<file path="src/rtl/queue_push_arbiter_if.sv">
// ============================================================================
// Module      : queue_push_arbiter_if
// Description : Bundle of producer request lines and the queue push_back port
//               shared by queue_push_arbiter and whoever drives it.
//   req_en/req_data/req_rdy      : per-producer push handshake
//   q_push_back_en/_rdy/_data/_src : push port toward the queue
//   grant_valid/grant_id         : arbitration result for observation
//   modport slave  : arbiter view
//   modport master : producer/queue-side view
// Revision    : 1.0 - initial release
// ============================================================================
`default_nettype none

interface queue_push_arbiter_if #(
  parameter int p_nreq     = 4,
  parameter int p_bitwidth = 8,
  parameter int p_idwidth  = $clog2(p_nreq)
);
  logic [p_nreq-1:0]                 req_en;
  logic [p_nreq-1:0][p_bitwidth-1:0] req_data;
  logic [p_nreq-1:0]                 req_rdy;
  logic                              q_push_back_en;
  logic                              q_push_back_rdy;
  logic [p_bitwidth-1:0]             q_push_back_data;
  logic [p_idwidth-1:0]              q_push_back_src;
  logic                              grant_valid;
  logic [p_idwidth-1:0]              grant_id;

  modport slave (
    input  req_en, req_data, q_push_back_rdy,
    output req_rdy, q_push_back_en, q_push_back_data, q_push_back_src,
           grant_valid, grant_id
  );

  modport master (
    output req_en, req_data, q_push_back_rdy,
    input  req_rdy, q_push_back_en, q_push_back_data, q_push_back_src,
           grant_valid, grant_id
  );
endinterface

`default_nettype wire

</file>
<file path="src/rtl/queue_push_arbiter.sv">
// ============================================================================
// Module      : queue_push_arbiter
// Description : Round-robin arbiter sharing one queue push_back port among
//               p_nreq producers, with an optional burst lock of up to
//               p_burst consecutive pushes per winner.
//   clk  : clock, rising edge
//   rst  : asynchronous active-low reset
//   bus  : queue_push_arbiter_if.slave (requests in, push port out)
// Revision    : 1.0 - initial release
// ============================================================================
`default_nettype none

`ifndef TOP_CHANWIDTH
`define TOP_CHANWIDTH 32
`endif

module queue_push_arbiter #(
  parameter int p_nreq     = 4,
  parameter int p_bitwidth = `TOP_CHANWIDTH,
  parameter int p_burst    = 2,
  parameter int p_idwidth  = $clog2(p_nreq)
) (
  input  logic                  clk,
  input  logic                  rst,
  queue_push_arbiter_if.slave   bus
);

  localparam int c_cnt_w = $clog2(p_burst + 1);
  localparam int c_ext_w = p_idwidth + 1;
  localparam logic [p_idwidth-1:0] c_last     = p_idwidth'(p_nreq - 1);
  localparam logic [c_ext_w-1:0]   c_nreq_ext = c_ext_w'(p_nreq);
  localparam logic [c_cnt_w-1:0]   c_burst    = c_cnt_w'(p_burst);

  typedef enum logic [0:0] {
    ST_ARB   = 1'b0,
    ST_BURST = 1'b1
  } state_t;

  state_t               state_q, state_d;
  logic [p_idwidth-1:0] rr_ptr_q, rr_ptr_d;
  logic [p_idwidth-1:0] owner_q, owner_d;
  logic [c_cnt_w-1:0]   cnt_q, cnt_d;

  logic [p_idwidth-1:0] grant;
  logic                 grant_found;
  logic                 grant_ok;
  logic                 fire;
  logic [c_ext_w-1:0]   scan_idx;

  // Modulo-p_nreq increment; p_nreq need not be a power of two.
  function automatic logic [p_idwidth-1:0] inc_idx(input logic [p_idwidth-1:0] i);
    return (i == c_last) ? '0 : i + 1'b1;
  endfunction

  always_ff @(posedge clk or negedge rst) begin
    if (!rst) begin
      state_q  <= ST_ARB;
      rr_ptr_q <= '0;
      owner_q  <= '0;
      cnt_q    <= '0;
    end else begin
      state_q  <= state_d;
      rr_ptr_q <= rr_ptr_d;
      owner_q  <= owner_d;
      cnt_q    <= cnt_d;
    end
  end

  always_comb begin
    state_d     = state_q;
    rr_ptr_d    = rr_ptr_q;
    owner_d     = owner_q;
    cnt_d       = cnt_q;
    grant       = '0;
    grant_found = 1'b0;
    scan_idx    = '0;

    if (state_q == ST_ARB) begin
      // Scan from rr_ptr upward with explicit wrap; first hit wins.
      for (int k = 0; k < p_nreq; k++) begin
        scan_idx = {1'b0, rr_ptr_q} + c_ext_w'(k);
        if (scan_idx >= c_nreq_ext) scan_idx = scan_idx - c_nreq_ext;
        if (!grant_found && bus.req_en[scan_idx[p_idwidth-1:0]]) begin
          grant_found = 1'b1;
          grant       = scan_idx[p_idwidth-1:0];
        end
      end
    end else begin
      grant       = owner_q;
      grant_found = bus.req_en[owner_q];
    end

    // Everything visible is held at zero while reset is asserted.
    grant_ok = rst && grant_found;
    fire     = grant_ok && bus.q_push_back_rdy;

    case (state_q)
      ST_ARB: begin
        if (fire) begin
          if (p_burst == 1) begin
            rr_ptr_d = inc_idx(grant);
          end else begin
            owner_d = grant;
            cnt_d   = c_cnt_w'(1);
            state_d = ST_BURST;
          end
        end
      end
      ST_BURST: begin
        if (!bus.req_en[owner_q]) begin
          // Owner dropped its request: release without a transfer.
          state_d  = ST_ARB;
          rr_ptr_d = inc_idx(owner_q);
          cnt_d    = '0;
        end else if (fire) begin
          if (cnt_q + c_cnt_w'(1) == c_burst) begin
            state_d  = ST_ARB;
            rr_ptr_d = inc_idx(owner_q);
            cnt_d    = '0;
          end else begin
            cnt_d = cnt_q + c_cnt_w'(1);
          end
        end
      end
      default: state_d = ST_ARB;
    endcase
  end

  always_comb begin
    bus.req_rdy = '0;
    if (fire) bus.req_rdy[grant] = 1'b1;
    bus.q_push_back_en   = fire;
    bus.grant_valid      = grant_ok;
    bus.grant_id         = grant_ok ? grant : '0;
    bus.q_push_back_src  = grant_ok ? grant : '0;
    bus.q_push_back_data = grant_ok ? bus.req_data[grant] : '0;
  end

endmodule

`default_nettype wire

</file>
<file path="src/flat_wrapper.sv">
// flat-port wrapper written by rule: the top's interface ports become plain ports
module queue_push_arbiter_flat 
#(
  parameter int p_nreq     = 4,
  parameter int p_bitwidth = `TOP_CHANWIDTH,
  parameter int p_burst    = 2,
  parameter int p_idwidth  = $clog2(p_nreq)
)
  (clk, rst, bus_req_en, bus_req_data, bus_q_push_back_rdy, bus_req_rdy, bus_q_push_back_en, bus_q_push_back_data, bus_q_push_back_src, bus_grant_valid, bus_grant_id);
  queue_push_arbiter_if #(.p_nreq(p_nreq), .p_bitwidth(p_bitwidth), .p_idwidth(p_idwidth)) bus_i ();
  input  logic clk;
  input  logic rst;
  input wire logic [$bits(bus_i.req_en)-1:0] bus_req_en;
  input wire logic [$bits(bus_i.req_data)-1:0] bus_req_data;
  input wire logic [$bits(bus_i.q_push_back_rdy)-1:0] bus_q_push_back_rdy;
  output wire logic [$bits(bus_i.req_rdy)-1:0] bus_req_rdy;
  output wire logic [$bits(bus_i.q_push_back_en)-1:0] bus_q_push_back_en;
  output wire logic [$bits(bus_i.q_push_back_data)-1:0] bus_q_push_back_data;
  output wire logic [$bits(bus_i.q_push_back_src)-1:0] bus_q_push_back_src;
  output wire logic [$bits(bus_i.grant_valid)-1:0] bus_grant_valid;
  output wire logic [$bits(bus_i.grant_id)-1:0] bus_grant_id;
  assign bus_i.req_en = bus_req_en;
  assign bus_i.req_data = bus_req_data;
  assign bus_i.q_push_back_rdy = bus_q_push_back_rdy;
  assign bus_req_rdy = bus_i.req_rdy;
  assign bus_q_push_back_en = bus_i.q_push_back_en;
  assign bus_q_push_back_data = bus_i.q_push_back_data;
  assign bus_q_push_back_src = bus_i.q_push_back_src;
  assign bus_grant_valid = bus_i.grant_valid;
  assign bus_grant_id = bus_i.grant_id;
  queue_push_arbiter #(.p_nreq(p_nreq), .p_bitwidth(p_bitwidth), .p_burst(p_burst), .p_idwidth(p_idwidth)) u_core (.clk(clk), .rst(rst), .bus(bus_i));
endmodule
</file>
<file path="config.mk">
export PLATFORM = asap7
export DESIGN_NAME = queue_push_arbiter_flat
export DESIGN_NICKNAME = d
export VERILOG_FILES = /design/src/rtl/queue_push_arbiter_if.sv /design/src/rtl/queue_push_arbiter.sv /design/src/flat_wrapper.sv
export SDC_FILE = /design/constraint.sdc
export NUM_CORES = 1
export LEC_CHECK = 0
export BUFFER_PORTS_ARGS = -buffer_cell BUFx2_ASAP7_75t_R
export CAP_MARGIN = 20
export CORE_MARGIN = 2
export CORE_UTILIZATION = 30
export CORNER = BC
export CTS_BUF_LIST = BUFx8_ASAP7_75t_R
export DETAILED_ROUTE_END_ITERATION = 8
export PLACE_DENSITY = 0.67
export SLEW_MARGIN = 15
export SYNTH_ARGS = -nofsm -noshare
export SYNTH_HDL_FRONTEND = slang
export SYNTH_SLANG_ARGS = --single-unit
</file>
<file path="constraint.sdc">
# times in ps, capacitances in fF
create_clock -name clk -period 200 [get_ports clk]
set_clock_uncertainty 5 [all_clocks]
set_input_delay 10 -clock clk [delete_from_list [all_inputs] [get_ports clk]]
set_output_delay 10 -clock clk [all_outputs]
set_load 5 [all_outputs]
</file>
* After elaboration in Yosys (flattened, before gate mapping) *
Index checks and enable logic that the tools add are counted.

cells by class
  add/sub/neg operators = 9
  $lt $le $gt $ge = 11
  equality and inequality tests = 6
  multiplexer cells = 52
  bitwise operators = 1
  reduce and logical (&&, ||, !) cells = 12

operator list
  operator                                                                              number
  32-bit binary-select mux with 2-bit select                                            1
  32-bit two-way mux                                                                    2
  2-bit two-way mux                                                                     22
  2-bit by 3-bit < comparator with 1-bit output (second input constant)                 6
  1-bit two-way mux                                                                     18
  1-bit binary-select mux with 2-bit select                                             5
  3-bit greater-or-equal comparator (second input constant)                             3
  2-bit by 1-bit subtractor with 2-bit output (second input constant)                   4
  2-bit by 2-bit adder with 3-bit output (second input constant)                        2
  1-bit logical AND                                                                     6
  2-bit != test (second input constant)                                                 3
  2-bit by 1-bit adder with 2-bit output (second input constant)                        2
  2-bit equality test (second input constant)                                           2
  4-bit two-way mux                                                                     1
  2-bit case mux with 2 select lines                                                    1
  2-bit AND reduction                                                                   2
  2-bit by 1-bit adder with 3-bit output (second input constant)                        1
  2-bit by 3-bit greater-or-equal comparator with 1-bit output (second input constant)  1
  1-bit logical NOT                                                                     3
  3-bit != test (second input constant)                                                 1
  3-bit AND reduction                                                                   1
  1-bit demux with 2-bit select                                                         1
  2-bit by 1-bit greater-or-equal comparator with 1-bit output (second input constant)  1
  1-bit case mux with 2 select lines                                                    1
  1-bit NOT                                                                             1

word-level totals
  register bits after elaboration = 7
  input port bits = 135
  output and inout bits = 42
  word-level logic and storage cells = 95

* Depth between registers and ports, before layout *
Gate-level depths: netlist of the first run.

  depth in word-level cells = 24
  gate-level depth with buffers = 10
  depth with buffers taken out = 7

* Worst setup path after synthesis of the first run *
OpenSTA, ideal clock, no wires.

  path type = reg-to-output
  from = register u_core.owner_q[1]
  to = output port bus_q_push_back_src[1]
  arrival time = 218.6 ps
  data required time = 185.0 ps
  setup slack = -33.6 ps
  cell stages (with the launch flop) = 10
  buffers on the path = 4
  cell sequence = DFFASRHQNx1 -> BUFx2 -> NAND2x1 -> OA211x2 -> OR3x1 -> AO21x1 -> BUFx2 -> BUFx3 -> AOI21x1 -> BUFx2

between the ends
  longest elaborated chain between the ends = 5

RTL lines
  element                                    RTL line                  RTL
  start: declaration                         queue_push_arbiter.sv:41  logic [p_idwidth-1:0] owner_q, owner_d;
  start signal: assignment                   queue_push_arbiter.sv:64  owner_q <= owner_d;
  1-bit binary-select mux with 2-bit select  queue_push_arbiter.sv:90  grant_found = bus.req_en[owner_q];
  1-bit two-way mux (implied by the code)    queue_push_arbiter.sv:90
  1-bit two-way mux                          queue_push_arbiter.sv:78  if (state_q == ST_ARB) begin
  1-bit logical AND                          queue_push_arbiter.sv:94  grant_ok = rst && grant_found;
  2-bit two-way mux (*)                      -
  end: declaration                           flat_wrapper.sv:19        output wire logic [$bits(bus_i.q_push_back_src)-1:0] bus_q_push_back_src;

Mark *: on every way between the ends. The rest lies on a longest branch, timed or not. The select of a mux whose other input is x is not followed.

* Worst setup path in the final report of the first run *
  from = register u_core.rr_ptr_q[1]
  to = output port bus_q_push_back_data[28]

between the ends
  longest elaborated chain between the ends = 22

RTL lines
  element                                                                                                                             RTL line                   RTL
  start: declaration                                                                                                                  queue_push_arbiter.sv:40   logic [p_idwidth-1:0] rr_ptr_q, rr_ptr_d;
  start signal: assignment                                                                                                            queue_push_arbiter.sv:63   rr_ptr_q <= rr_ptr_d;
  2-bit by 3-bit greater-or-equal comparator with 1-bit output / 2-bit by 1-bit subtractor with 2-bit output (equally long branches)  queue_push_arbiter.sv:82   if (scan_idx >= c_nreq_ext) scan_idx = scan_idx - c_nreq_ext;
  2-bit two-way mux                                                                                                                   queue_push_arbiter.sv:82
  2-bit two-way mux                                                                                                                   queue_push_arbiter.sv:78
  1-bit binary-select mux with 2-bit select                                                                                           queue_push_arbiter.sv:83   if (!grant_found && bus.req_en[scan_idx[p_idwidth-1:0]]) begin
  1-bit two-way mux (implied by the code)                                                                                             queue_push_arbiter.sv:83
  1-bit two-way mux                                                                                                                   queue_push_arbiter.sv:83
  1-bit two-way mux                                                                                                                   queue_push_arbiter.sv:78
  1-bit logical NOT                                                                                                                   queue_push_arbiter.sv:83
  (+6 left out)                                                                                                                       -
  1-bit two-way mux                                                                                                                   queue_push_arbiter.sv:78
  1-bit logical NOT                                                                                                                   queue_push_arbiter.sv:83
  1-bit logical AND                                                                                                                   queue_push_arbiter.sv:83
  2-bit two-way mux                                                                                                                   queue_push_arbiter.sv:83
  2-bit two-way mux                                                                                                                   queue_push_arbiter.sv:78
  32-bit binary-select mux with 2-bit select                                                                                          queue_push_arbiter.sv:136  bus.q_push_back_data = grant_ok ? bus.req_data[grant] : '0;
  32-bit two-way mux (implied by the code)                                                                                            queue_push_arbiter.sv:136
  32-bit two-way mux (*)                                                                                                              queue_push_arbiter.sv:136
  end: declaration                                                                                                                    flat_wrapper.sv:18         output wire logic [$bits(bus_i.q_push_back_data)-1:0] bus_q_push_back_data;

Marked as above.

==> impl_metrics.json, run 1 <==
{
  "wire_per_inst_um": 2.47,
  "pin_count": 177,
  "power_density_nw_per_um2": 43800,
  "worstMarginPinSlew_ps": 44.9,
  "final_cell_count_no_fill": 663,
  "cts_tree": "built",
  "hold_class": "in2reg",
  "synth_cell_type_count": 31,
  "grt_pass1_vias": 4442,
  "period_minus_slack_ps": 283,
  "setup_viol": 45,
  "cts_buffers": 3,
  "dieArea_um2": 255,
  "crit_path_end_kind": "output port",
  "syn_area_um2": 43.0,
  "fmax_ghz": 3.54,
  "ys_seq_elements": 7,
  "drt_iter0_markers": 72,
  "synth_area_leader_cell": "AO31x2",
  "synthCells": 357,
  "p_int_uw": 1570,
  "cts_root_buffer": "BUFx8",
  "p_seq_share_pct": 3.5,
  "ir_worst_vdd_mv": 9.28,
  "grt_setup_unrepaired": "yes",
  "ys.flop_type": "DFFASRHQNx1",
  "chipWidth_um": 16.0,
  "grt_pass1_wl_um": 2470,
  "maxSlewHeadroom_pct": 86.0,
  "clkSinkCount": 7,
  "netlist_top_cells_area": "AO31x2 (17%), AOI221x1 (15%), OAI21x1 (9.5%), OA21x2 (9.3%), AO21x1 (8.1%)",
  "viasPerCell": 6.98,
  "hold_start": "bus_q_push_back_rdy",
  "critPathLaunch": "u_core.rr_ptr_q[1]",
  "use_m4_pct": 3.47,
  "core_area_um2": 138,
  "cp_data_required_time_ps": 185,
  "grtUsageTotal_pct": 7.37,
  "totalWireLength_um": 1640,
  "multi_input_area_um2": 33.8,
  "p_comb_share_pct": 93.4,
  "dpl.cell_count": 628,
  "p_clk_share_pct": 3.1,
  "io_buffers": 176,
  "fp-row-count": 43,
  "outcome": "finished with violations",
  "drc": 0,
  "setup_ws_ps": -82.6,
  "n_antenna_cell": 0,
  "violations": "negative setup slack",
  "path_clk_slew_ps": 8,
  "synth_seq_area_share_pct": 6.18,
  "synth-async-reset-ratio_pct": 100,
  "drv_cap": 0,
  "power_leakage_uw": 0.0437,
  "switchingPower_uw": 1420,
  "place_congestion": 0.567,
  "grtUsagem3_pct": 13.4,
  "register_area_um2": 2.65,
  "r2r-start": "u_core.owner_q[1]",
  "worstPathArrival_ps": 268,
  "drive_gt1_share_pct": 62.9,
  "yosysWarningCount": 1,
  "die_h_um": 16.0,
  "grt-ovfl-total": 0,
  "start_kind": "register",
  "vias": 4625,
  "finalMaxSlewViolations": 0,
  "crit_fanout": 18,
  "fill_cells": 696,
  "finalCritPeriodShare_pct": 141,
  "power_uw": 2980,
  "max-clock-path-buffers": 2,
  "crit_type": "reg2out",
  "place_hpwl_um": 1240,
  "synth_top_area_share_pct": 17.4,
  "hold_viol_final": 0,
  "netSwitchingFraction_pct": 47.5,
  "clk_latency_ps": 32,
  "drtPass1Iterations": 4,
  "cts_htree_levels": 1,
  "antenna_left": 0,
  "gr-max-usage-layer": "M2",
  "final_nets": 713,
  "m2_usage_pct": 15.1,
  "area_delta_synth_final_pct": 58.7,
  "grt_max_degree": 41,
  "start_util_pct": 31.1,
  "postSynthAreaPerCell_um2": 0.120
}
kinds of logic after synthesis:
family	synth area share, %
compound gates	63.1
xor+xnor	0.373
buf+inv	16.0
flops	6.18
other cells	0.102
simple gates	14.3
area by class of cell:
class                      count  area share (%)
clock inverter                 1          0.0642
tap                           86            3.68
tie                            7           0.449
clock buffer                   3           0.770
inverter                      44            2.99
multi-input combinational    255            49.5
timing repair buffer         260            38.6
sequential                     7            3.89
layout by cell type (no fill, tap or decap), types with 3 or more instances in the layout:
master	netlist	routed
OR2x2	4	3
BUFx3	12	43
BUFx12f	3	11
BUFx6f	6	63
AND3x1	5	5
BUFx8	0	3
TIEHIx1	1	7
OA211x2	6	6
OR3x1	40	40
BUFx2	29	141
OAI21x1	35	35
DFFASRHQNx1	7	7
OA21x2	39	39
AO21x1	40	39
AO31x2	32	32
NAND2x1	4	3
AOI221x1	32	32
INVx1	40	41
per-stage QoR:
step	TNS, ps	hold slack [ps]	area [um2]	worst slack, ps	util (%)
after floorplan	-1021	-11.9	44.3	-31.5	-
after global placement	-1702	10.1	59.8	-49.4	43.4
after detailed placement	-1798	10.0	59.8	-52.1	43.4
after CTS	-3050	9.07	67.1	-79.6	48.7
after global routing	-3545	9.95	68.2	-90.9	49.4
final	-3167	9.74	68.2	-82.6	49.4
state kept, by name, indices dropped and copies added (netlist names):
name	count
u_core.cnt_q	2
u_core.owner_q	2
u_core.rr_ptr_q	2
u_core.state_q	1
final timing paths:
check / cells past startpoint / endpoint / slack [ps]
max: 10 / bus_q_push_back_data[28] / -83
min: 3 / u_core.state_q / 10
max reg2reg: 10 / u_core.cnt_q[0] / -8
min reg2reg: 3 / u_core.cnt_q[1] / 51
max in group asynchronous: 4 / u_core.rr_ptr_q[1] / 168
min in group asynchronous: 4 / u_core.cnt_q[0] / 11
cells in the mapped netlist (all sizes together), types with 4 or more instances:
library cell and number:
OR3 40, DFFASRHQN 7, NAND2 5, OAI21 35
AND2 4, AO21 40, INV 44, AND3 5
OA211 6, OA21 39, OR2 4, BUF 50
AO31 32, AOI221 32
what timing repair did:
item | CTS | global route
setup endpoints to repair | 47 | 47
hold buffers | 3 | 0
cloned | 8 | 1
setup buffers | 15 | 7
hold endpoints to repair | 7 | 0
gates resized for setup | 129 | 21
pin swaps | 18 | 24
critical path: stages, from the launching register on:
cell	delay, ps
DFFASRHQNx1	41
BUFx3	19
NAND2x1	7
AO21x1	17
AO32x2	42
BUFx3	22
BUFx12f	16
OA21x2	19
AO21x1	17
AO31x2	16
BUFx6f	14
layer usage:
layer | routed length [um] | share of wire, %
M2 | 561 | 34
M3 | 714 | 44
M4 | 201 | 12
M5 | 159 | 9.7
M6 | 0 | 0
M7 | 0 | 0
power groups by stage:
stage | clock network [uW] | logic, uW | registers, uW
finish | 91.9 | 2790 | 104
detailed placement | 0 | 2280 | 109
global route | 96.3 | 2880 | 105
floorplan | 0 | 1930 | 96.3
global placement | 0 | 2260 | 109
CTS | 92.2 | 2700 | 103
Power figures use the tool's default switching activity.
==> run 2, diff against run 1 <==
Settings changed: PLACE_DENSITY 0.67 to 0.59.
==> impl_metrics.json, run 2 (synthesis gave the netlist of run 1 again) <==
{
  "fp-row-count": 43,
  "drc": 0,
  "grt_max_degree": 34,
  "drt_iter0_markers": 114,
  "clkSinkCount": 7,
  "vias": 4456,
  "path_clk_slew_ps": 8,
  "fill_cells": 744,
  "hold_class": "in2reg",
  "ir_worst_vdd_mv": 9.70,
  "n_antenna_cell": 0,
  "pin_count": 177,
  "power_leakage_uw": 0.0424,
  "grtUsageTotal_pct": 7.10,
  "final_common_cell": "BUFx2",
  "cts_root_buffer": "BUFx8",
  "wire_per_inst_um": 2.37,
  "finalCritPeriodShare_pct": 138,
  "final_nets": 710,
  "area_delta_synth_final_pct": 56.1,
  "drive_gt1_share_pct": 62.5,
  "clk_latency_ps": 31,
  "maxSlewHeadroom_pct": 85.5,
  "outcome": "finished with violations",
  "max-clock-path-buffers": 2,
  "multi_input_area_um2": 33.7,
  "viasPerCell": 6.75,
  "top_regs": "u_core.cnt_q (2), u_core.owner_q (2), u_core.rr_ptr_q (2)",
  "grt_pass1_wl_um": 2380,
  "drtPass1Iterations": 2,
  "drv_cap": 0,
  "crit_fanout": 8,
  "violations": "negative setup slack",
  "core_area_um2": 138,
  "fmax_ghz": 3.63,
  "final_util_pct": 48.6,
  "worstMarginPinSlew_ps": 46.4,
  "place_hpwl_um": 1300,
  "crit_type": "reg2out",
  "cts_htree_levels": 1,
  "period_minus_slack_ps": 276,
  "worstPathArrival_ps": 261,
  "fin_tns_setup_ps": -2893,
  "power_density_nw_per_um2": 43900,
  "hold_viol_final": 0,
  "grt_pass1_vias": 4376,
  "grt-ovfl-total": 0,
  "setup_ws_ps": -75.5,
  "antenna_left": 0,
  "finalMaxSlewViolations": 0,
  "setup_viol": 46,
  "totalWireLength_um": 1560,
  "io_buffers": 176,
  "start_util_pct": 31.1,
  "cp_data_required_time_ps": 185,
  "cts_buffers": 3,
  "final_cell_mix": "BUFx2 (137), BUFx6f (67), BUFx3 (46)",
  "chipWidth_um": 16.0,
  "register_area_um2": 2.65,
  "grt_setup_unrepaired": "yes",
  "die_h_um": 16.0,
  "place_congestion": 0.566,
  "crit_path_end_kind": "output port",
  "cts_tree": "built",
  "start_kind": "register",
  "dieArea_um2": 255
}
[run 2: changes by cell type in the layout (fill, tap and decap cells not counted), moves of 3 or more]
cell     change
BUFx3        +3
BUFx2        -4
BUFx6f       +4
BUFx12f      -7
[run 2: layer usage]
layer	routed length [um]	track usage, %
M2	540	14.1
M3	667	13.1
M4	147	2.55
M5	207	5.32
M6	0	0
M7	0	0
[run 2: path summary, 6_finish.rpt]
kind / startpoint / endpoint / slack (ps) / cells after the start
worst min register to register: u_core.cnt_q[0] / u_core.cnt_q[0] / 52 / 2
max in group asynchronous: rst / u_core.state_q / 168 / 4
worst min-delay path: bus_q_push_back_rdy / u_core.cnt_q[1] / 3 / 3
min in group asynchronous: rst / u_core.owner_q[1] / 11 / 4
worst max register to register: u_core.owner_q[1] / u_core.cnt_q[0] / -5 / 8
worst max-delay path: u_core.rr_ptr_q[1] / bus_q_push_back_data[20] / -76 / 10
[run 2: power breakdown]
group | internal [uW] | switching, uW
logic | 1400 | 1340
registers | 82.2 | 28.4
clock network | 68.6 | 22.9
total | 1550 | 1390
[run 2: final cells by class]
| type | count | share of cell area [%] |
|---|---|---|
| Tap cell | 86 | 3.74 |
| Inverter | 44 | 3.04 |
| Sequential cell | 7 | 3.96 |
| Clock inverter | 1 | 0.0652 |
| Clock buffer | 3 | 0.783 |
| Tie cell | 7 | 0.457 |
| Timing Repair Buffer | 257 | 37.7 |
| Multi-Input combinational cell | 255 | 50.3 |
[run 2: per-stage QoR]
step / std cells / worst slack, ps / hold WS (ps) / area [um2] / total power, uW
after floorplan: 363 / -31.5 / -11.9 / 44.3 / 2020
after global placement: 641 / -45.7 / 10.1 / 60.9 / 2450
after detailed placement: 641 / -47.2 / 10.1 / 60.9 / 2470
after CTS: 656 / -71.0 / 7.94 / 65.6 / 2850
after global routing: 660 / -82.5 / 3.77 / 67.0 / 3050
final: 660 / -75.5 / 3.06 / 67.0 / 2940
[run 2: what timing repair did]
action                     in CTS  in global routing
gates cloned                    2                  2
hold endpoints to repair        7                  0
resized for setup             120                 33
setup buffers                   7                  3
pin swaps                      13                 21
setup endpoints to repair      47                 47
hold buffers                    3                  0
[run 2: worst max-delay path, cell delays in order, from the launching register on]
cell	delay, ps
DFFASRHQNx1	42
BUFx3	18
INVx4	5
OA211x2	22
OA211x2	35
BUFx3	20
NOR2x2	17
BUFx6f	19
AO21x1	16
AO31x2	16
BUFx3	16
